$ cat src/rtl/cache_mem_arbiter.sv
// cache_mem_arbiter: shares the single RAM port between the icache and the dcache.
// The dcache has priority. A starvation counter forces the icache in after
// MAX_DWIN consecutive dcache grants. A dcache lock keeps a multi-word block
// transfer on the port until its last word completes.
module cache_mem_arbiter #(
  parameter int ADDR_W   = 32,
  parameter int MAX_DWIN = 4
) (
  input  logic              CLK,
  input  logic              nRST,
  // icache channel
  input  logic              iREN,
  input  logic [ADDR_W-1:0] iaddr,
  output logic [ADDR_W-1:0] iload,
  output logic              iwait,
  // dcache channel
  input  logic              dREN,
  input  logic              dWEN,
  input  logic [ADDR_W-1:0] daddr,
  input  logic [ADDR_W-1:0] dstore,
  input  logic              dlock,
  output logic [ADDR_W-1:0] dload,
  output logic              dwait,
  // RAM side
  output logic              ramREN,
  output logic              ramWEN,
  output logic [ADDR_W-1:0] ramaddr,
  output logic [ADDR_W-1:0] ramstore,
  input  logic [ADDR_W-1:0] ramload,
  input  logic              ram_ready
);

  localparam logic [1:0] IDLE = 2'd0;
  localparam logic [1:0] IGNT = 2'd1;
  localparam logic [1:0] DGNT = 2'd2;

  localparam logic [3:0] MAX_CNT = 4'(MAX_DWIN);

  logic [1:0] state;
  logic [1:0] state_next;
  logic [1:0] arb_state;
  logic [3:0] starve_cnt;
  logic [3:0] cnt_next;
  logic       drq;
  logic       complete;
  logic       burst_hold;

  // Next-state and starvation-count logic. The arbitration decision uses the
  // count this cycle will leave behind, so the grant that brings the count to
  // MAX_DWIN is the last dcache grant before the icache gets the port.
  always_comb begin
    drq        = dREN | dWEN;
    complete   = (state != IDLE) && ram_ready;
    burst_hold = (state == DGNT) && dlock && drq;

    cnt_next = starve_cnt;
    if (complete && (state == DGNT) && !burst_hold) begin
      if (iREN) begin
        cnt_next = (starve_cnt == MAX_CNT) ? starve_cnt : starve_cnt + 4'd1;
      end else begin
        cnt_next = 4'd0;
      end
    end else if (complete && (state == IGNT)) begin
      cnt_next = 4'd0;
    end

    if (drq && !(iREN && (cnt_next == MAX_CNT))) begin
      arb_state = DGNT;
    end else if (iREN) begin
      arb_state = IGNT;
    end else begin
      arb_state = IDLE;
    end

    state_next = state;
    case (state)
      IDLE: state_next = arb_state;
      IGNT: begin
        if (ram_ready) begin
          state_next = arb_state;
        end else if (!iREN) begin
          state_next = IDLE;
        end
      end
      DGNT: begin
        if (ram_ready) begin
          state_next = burst_hold ? DGNT : arb_state;
        end else if (!drq) begin
          state_next = IDLE;
        end
      end
      default: state_next = IDLE;
    endcase
  end

  // State and starvation counter registers with synchronous active-low reset.
  always_ff @(posedge CLK) begin
    if (!nRST) begin
      state      <= IDLE;
      starve_cnt <= 4'd0;
    end else begin
      state      <= state_next;
      starve_cnt <= cnt_next;
    end
  end

  // Datapath steering: only the current owner sees the RAM, and its wait
  // drops solely in the completion cycle.
  always_comb begin
    ramREN   = 1'b0;
    ramWEN   = 1'b0;
    ramaddr  = '0;
    ramstore = '0;
    iwait    = 1'b1;
    iload    = '0;
    dwait    = 1'b1;
    dload    = '0;
    case (state)
      IGNT: begin
        ramREN  = iREN;
        ramaddr = iaddr;
        if (ram_ready) begin
          iwait = 1'b0;
          iload = ramload;
        end
      end
      DGNT: begin
        ramaddr  = daddr;
        ramstore = dstore;
        if (dWEN) begin
          ramWEN = 1'b1;
        end else begin
          ramREN = dREN;
        end
        if (ram_ready) begin
          dwait = 1'b0;
          dload = dWEN ? '0 : ramload;
        end
      end
      default: ;
    endcase
  end

endmodule

$ cat config.mk
export PLATFORM = asap7
export DESIGN_NAME = cache_mem_arbiter
export DESIGN_NICKNAME = d
export VERILOG_FILES = /design/src/rtl/cache_mem_arbiter.sv
export SDC_FILE = /design/constraint.sdc
export NUM_CORES = 1
export LEC_CHECK = 0
export BUFFER_PORTS_ARGS = -buffer_cell BUFx3_ASAP7_75t_R
export CAP_MARGIN = 20
export CORE_UTILIZATION = 33
export CORNER = BC
export DETAILED_ROUTE_END_ITERATION = 10
export GPL_TIMING_DRIVEN = 0
export MAX_ROUTING_LAYER = M5
export PLACE_DENSITY = 0.88
export RECOVER_POWER = 25
export SETUP_SLACK_MARGIN = 30.0
export SYNTH_ARGS = -nofsm -noshare
export SYNTH_HDL_FRONTEND = slang
export SYNTH_SLANG_ARGS = --single-unit
export TNS_END_PERCENT = 50
$ cat constraint.sdc
# times in ps, capacitances in fF
create_clock -name CLK -period 570 [get_ports CLK]
set_input_delay 57 -clock CLK [delete_from_list [all_inputs] [get_ports CLK]]
set_output_delay 57 -clock CLK [all_outputs]
set_load 2 [all_outputs]
==> metrics.txt, run 1 <==
Routed WL per cell=1.98 um; global route overflow=0; max frequency=3960 MHz; Final #Nets=around 610; RSZ-0062 raised after global routing=false; combinational cell fraction of total power=77.3%; Core Region=59.2 um2; CTS Hold Bufs=0; Clock Root Buffer=BUFx2; largest net degree at the start of global routing=11; Synth top cells by count=AND2x2 (71), AND3x1 (35), AO22x1 (32), BUFx2 (20), INVx1 (11); Yosys reg bits=6; element type at the critical path start=flip-flop; Primary FF master, synth=DFFHQNx1; Final Skew=1.39 ps; TritonCTS Buffers=3; # Post-CTS Setup Buffers=0; period utilization=44.3%; Clk pwr share=9.6%; post-synth top area cell=AND2x2; share of cells above drive strength 1=between 70% and 80%; Tot GR Track Use=roughly 16%; Tmin final=~250 ps; GP Congestion=~0.69; Worst Path Required=513 ps; DR vias=around 3100; Crit. End Element=output pin; post-synthesis net count=343; final core occ=76.4%; post-synth top area share=30.2%; Seq/Total Area, Yosys=8.52%; Clock Sinks=6; count leader, synth=AND2x2; Antenna Nets Post-Route=0; synthesis-to-layout area growth=120%; vias per cell=slightly below 6; pwr dens=approximately 3000 nW/um2; gate count of the mapped netlist=208; Cell variety after synth=22; LEAKAGE=~34 nW; # fillers=368; vias in the first global route=3216; Mapped Area=a little over 20 um2; routed wire length=1060 um; Crit Path Category=reg -> out; initial DRC count=36; initial core utilization=between 30% and 40%; Synth Warn #=1; status=finished clean; largest family of logic cells by synthesized area=simple AND/OR/NAND/NOR gates; Hold Violations, Final=0; CTS tree=built; post-synthesis compound-gate area fraction=28.2%; drt pass-1 iters=4; Arrival @ worst endpoint=195 ps; die footprint=97.8 um2; num rows=28; drt drc=0; sequential group share of total power=13.1%; Worst-Skew Late Latency=around 27 ps; post-CTS sizing=0; hpwl dp=~980 um; Setup Viol. Count Final=0; global-route wire length before repair=1580 um; worst slew pin tran=around 45 ps; Max-slew headroom=85.8%; IO buf count=~270; critical path fanouts, max=10; Hold Path Class=in -> reg; clk buf depth=2; post-synthesis adder-cell area fraction=less than 1%; Sw Ratio=34.9%; minimum hold slack=46.4 ps; setup tns final=0 ps; net switching power=46.6 uW; Post-synth ARST share=0%; Die W=9.89 um; Worst VDD drop=0.682 mV; simple-gate share of the synthesized area=53.2%; Ports=267; MaxCap Viol Count=0; post-synthesis xor/xnor area fraction=0%; die span in y=9.89 um; H-tree depth=1; ranking of synthesized cells by area=AND2x2 (30%), AO22x1 (20%), AND3x1 (15%), DFFHQNx1 (8.5%), BUFx2 (7.1%); average size of a mapped cell=just under 0.1 um2; Clock Pin Slew Worst Setup and Hold Paths=9 ps; P_int=86.7 uW; Final Max Slew Viols=0; Inserted Diodes=0
==> flip-flops by register name, summed over array words and instances (netlist names) <==
signal      flops
state           2
starve_cnt      4
==> power groups by stage <==
stage	Clock (mW)	Combinational [mW]	Sequential, mW
after floorplan	0	0.0422	0.0178
after global placement	0	0.103	0.0179
after detailed placement	0	0.104	0.0179
final	0.0128	0.103	0.0175
after CTS	0.0127	0.104	0.0175
after global routing	0.0133	0.107	0.0175
==> worst max-delay path, cell delays in order, from the launching register on <==
cell	delay (ps)
DFFHQNx1	50
INVx1	28
AND2x2	29
BUFx2	23
AO22x1	22
BUFx3	14
==> final cells by class <==
type / count / area, um2 / area share (%)
Timing Repair Buffer: 266 / 22.8 / 50.5
Multi-Input combinational cell: 171 / 16.9 / 37.3
Sequential cell: 6 / 1.75 / 3.87
Tap cell: 56 / 1.63 / 3.61
Buffer: 20 / 1.46 / 3.22
Inverter: 11 / 0.481 / 1.06
Clock buffer: 3 / 0.219 / 0.483
==> final timing paths <==
| path | from | to | slack [ps] | cells after the start |
|---|---|---|---|---|
| max | state[1]$_SDFFE_PN0P_ | ramaddr[1] | 318 | 5 |
| min | nRST | starve_cnt[0]$_SDFF_PN0_ | 46 | 2 |
| max reg2reg | state[1]$_SDFFE_PN0P_ | state[1]$_SDFFE_PN0P_ | 352 | 6 |
| min reg2reg | starve_cnt[3]$_SDFF_PN0_ | starve_cnt[3]$_SDFF_PN0_ | 53 | 2 |
==> metrics by stage <==
step	worst slack [ps]	std cells	cell area (um2)	total power, mW
6_report	318	533	45.2	0.133
5_1_grt	308	533	45.2	0.138
4_1_cts	317	533	45.7	0.135
3_5_place_dp	312	530	45.4	0.122
3_3_place_gp	314	530	45.4	0.121
2_1_floorplan	337	208	20.5	0.0599
==> layer usage <==
metal,track usage [%],up-vias,wire [um]
M1,-,1270,-
M2,21.5,1385,315
M3,22.0,332,411
M4,9.80,162,173
M5,10.1,0,159
M6,-,0,0
M7,-,-,0
==> kinds of logic (layout without fill, tap and decap cells) <==
group                      after synthesis  count (layout)
and+or+nand+nor                        123             123
AOI/OAI and AO/OA                       47              47
buffers and inverters                   31             300
DFF                                      6               6
adders and majority gates                1               1
==> placed cells by master (no fill, tap or decap) <==
| cell type | netlist | layout |
|---|---|---|
| AND2x2 | 71 | 71 |
| AND3x1 | 35 | 35 |
| AND4x1 | 1 | 1 |
| AO21x1 | 4 | 4 |
| AO22x1 | 32 | 32 |
| AO32x1 | 2 | 2 |
| AOI21x1 | 1 | 1 |
| BUFx2 | 20 | 52 |
| BUFx3 | 0 | 237 |
| DFFHQNx1 | 6 | 6 |
| INVx1 | 11 | 11 |
| MAJx2 | 1 | 1 |
| NAND2x1 | 1 | 1 |
| NOR2x1 | 4 | 4 |
| OA211x2 | 3 | 3 |
| OA21x2 | 2 | 2 |
| OAI21x1 | 3 | 3 |
| OR2x2 | 2 | 2 |
| OR2x4 | 1 | 1 |
| OR3x1 | 2 | 2 |
| OR3x2 | 1 | 1 |
| OR4x1 | 3 | 3 |
| OR5x1 | 2 | 2 |
(Power assumes the default switching activity.)
==> run 2: changes to the inputs <==
CORE_UTILIZATION = 31   (was 33)
PLACE_DENSITY = 0.84   (was 0.88)
clock period = 262 ps   (was 570 ps; I/O delays follow)
==> metrics.txt, run 2 (synthesis gave the netlist of run 1 again) <==
status=finished clean; Worst VDD drop=1.64 mV (+140%); # Post-CTS Setup Buffers=0 (unchanged); Largest Register=starve_cnt; Max-slew headroom=86.2% (+0.30 points); global route overflow=0 (unchanged); drt pass-1 iters=4 (unchanged); Die W=10.1 um (+2.5%); critical path fanouts, max=10 (unchanged); drt drc=0 (unchanged); M2 GRT Util=21.2% (-0.29 points); final core occ=71.4% (-5.0 points); Antenna Nets Post-Route=0 (unchanged); GP Congestion=0.662 (-4.2%); global-route wire length before repair=1590 um (+0.25%); die span in y=10.1 um (+2.5%); RSZ-0062 raised after global routing=false; Worst Path Required=236 ps (-277 ps); largest net degree at the start of global routing=11 (unchanged); routed wire length=1070 um (+0.66%); TritonCTS Buffers=3 (unchanged); Max stage delay on crit path=50 ps (about the same); # fillers=410 (+11%); Crit Path Category=reg -> out; GR Util M4=9.41% (-0.39 points); DR vias=3166 (+0.54%); Final Max Slew Viols=0 (unchanged); Ports=267 (unchanged); Inserted Diodes=0 (unchanged); Final #Nets=614 (unchanged); Clock Root Buffer=BUFx2; Hold Violations, Final=0 (unchanged); CTS tree=built; minimum hold slack=15.3 ps (-31.1 ps); commonest non-fill, non-tap cells in the layout=BUFx3 (236), AND2x2 (71), BUFx2 (53), AND3x1 (35), AO22x1 (32); IO buf count=266 (unchanged); Top Usage Layer GRT=M2; Routed WL per cell=1.99 um (+0.29%); Hold Path Class=in -> reg; element type at the critical path start=flip-flop; Worst-Skew Late Latency=26 ps (about the same); num rows=29 (+3.6%); M3 wire len=399 um (-2.9%); Arrival @ worst endpoint=195 ps (about the same); Tot GR Track Use=15.8% (-0.62 points); LEAKAGE=34.3 nW (about the same); vias in the first global route=3385 (+5.3%); H-tree depth=1 (unchanged); biggest regs=starve_cnt: 4 flops, state: 2 flops; Worst Path Buf+Inv=3 (unchanged); number of flip-flops in the largest register=4 (unchanged); post-CTS sizing=0 (unchanged); initial DRC count=40 (+11%); pwr dens=6390 nW/um2 (+120%); M2 wire length=306 um (-2.9%); Setup Viol. Count Final=0 (unchanged); initial core utilization=32.4% (-2.3 points); clk buf depth=2 (unchanged); M3 GRT Util=20.5% (-1.5 points); CP Cell Sequence=INVx1, AND2x2, BUFx2, AO22x1, BUFx3; Core Region=63.4 um2 (+7.1%); Power, Total=289 uW (+120%); vias per cell=5.92 (+0.16%); Clock Sinks=6 (unchanged); Tmin final=221 ps; critical path's slowest cell=DFFHQNx1; hpwl dp=993 um (+1.9%); CTS Hold Bufs=0 (unchanged); Final Skew=1.05 ps (-0.341 ps); max frequency=4520 MHz; worst slew pin tran=44.3 ps (-0.975 ps); synthesis-to-layout area growth=120% (about the same); commonest non-fill, non-tap cell in the layout=BUFx3; cell family with most CP delay=buffers and inverters; setup tns final=0 ps (unchanged); MaxCap Viol Count=0 (unchanged); routed wl M4=181 um (+4.6%); share of cells above drive strength 1=77.6% (unchanged); period utilization=around 85%; die footprint=103 um2 (+5.1%); Clock Pin Slew Worst Setup and Hold Paths=9 ps (about the same); Crit. End Element=output pin
-- run 2: worst register-to-register path: stages, from the launching register on --
cell and delay, ps:
DFFHQNx1 50, INVx1 28, AND4x1 23, OR2x2 24, OA211x2 27, OR5x1 39, AO32x1 22
-- run 2: per-stage QoR --
stage                     setup slack, ps  std cells  area [um2]
after floorplan                      55.0        208        20.5
after global placement               36.7        532        45.5
after detailed placement             34.2        532        45.5
after CTS                            40.5        535        45.7
after global routing                 31.2        535        45.3
final                                40.6        535        45.3
-- run 2: report_power, final --
part / internal (mW) / switching [mW] / leakage, nW / total, mW
clock network: 0.0152 / 0.0122 / 0.130 / 0.0274
registers: 0.0364 / 0.00155 / 0.980 / 0.0380
logic: 0.136 / 0.0878 / 33.2 / 0.224
total: 0.188 / 0.101 / 34.3 / 0.289
-- run 2: path summary, 6_finish.rpt --
check / slack [ps] / endpoint / cells past startpoint / from
max reg2reg: 44 / state[1]$_SDFFE_PN0P_ / 6 / state[1]$_SDFFE_PN0P_
min reg2reg: 52 / starve_cnt[3]$_SDFF_PN0_ / 2 / starve_cnt[3]$_SDFF_PN0_
max: 41 / ramaddr[20] / 5 / state[1]$_SDFFE_PN0P_
min: 15 / starve_cnt[0]$_SDFF_PN0_ / 2 / nRST
-- run 2: cell type report --
type                    instances  area, um2  share of cell area (%)
well taps                      58       1.69                    3.73
flip-flops and latches          6       1.75                    3.86
plain buffers                  20       1.46                    3.22
clock buffers                   3      0.219                   0.483
repair buffers                266       22.8                    50.4
multi-input cells             171       16.9                    37.2
inverters                      11      0.481                    1.06
-- run 2: metal layers --
layer | vias to the layer above | part of all wire (%)
M6 | 0 | 0
M3 | 338 | 37
M5 | 0 | 17
M4 | 171 | 17
M1 | 1270 | -
M7 | - | 0
M2 | 1387 | 29
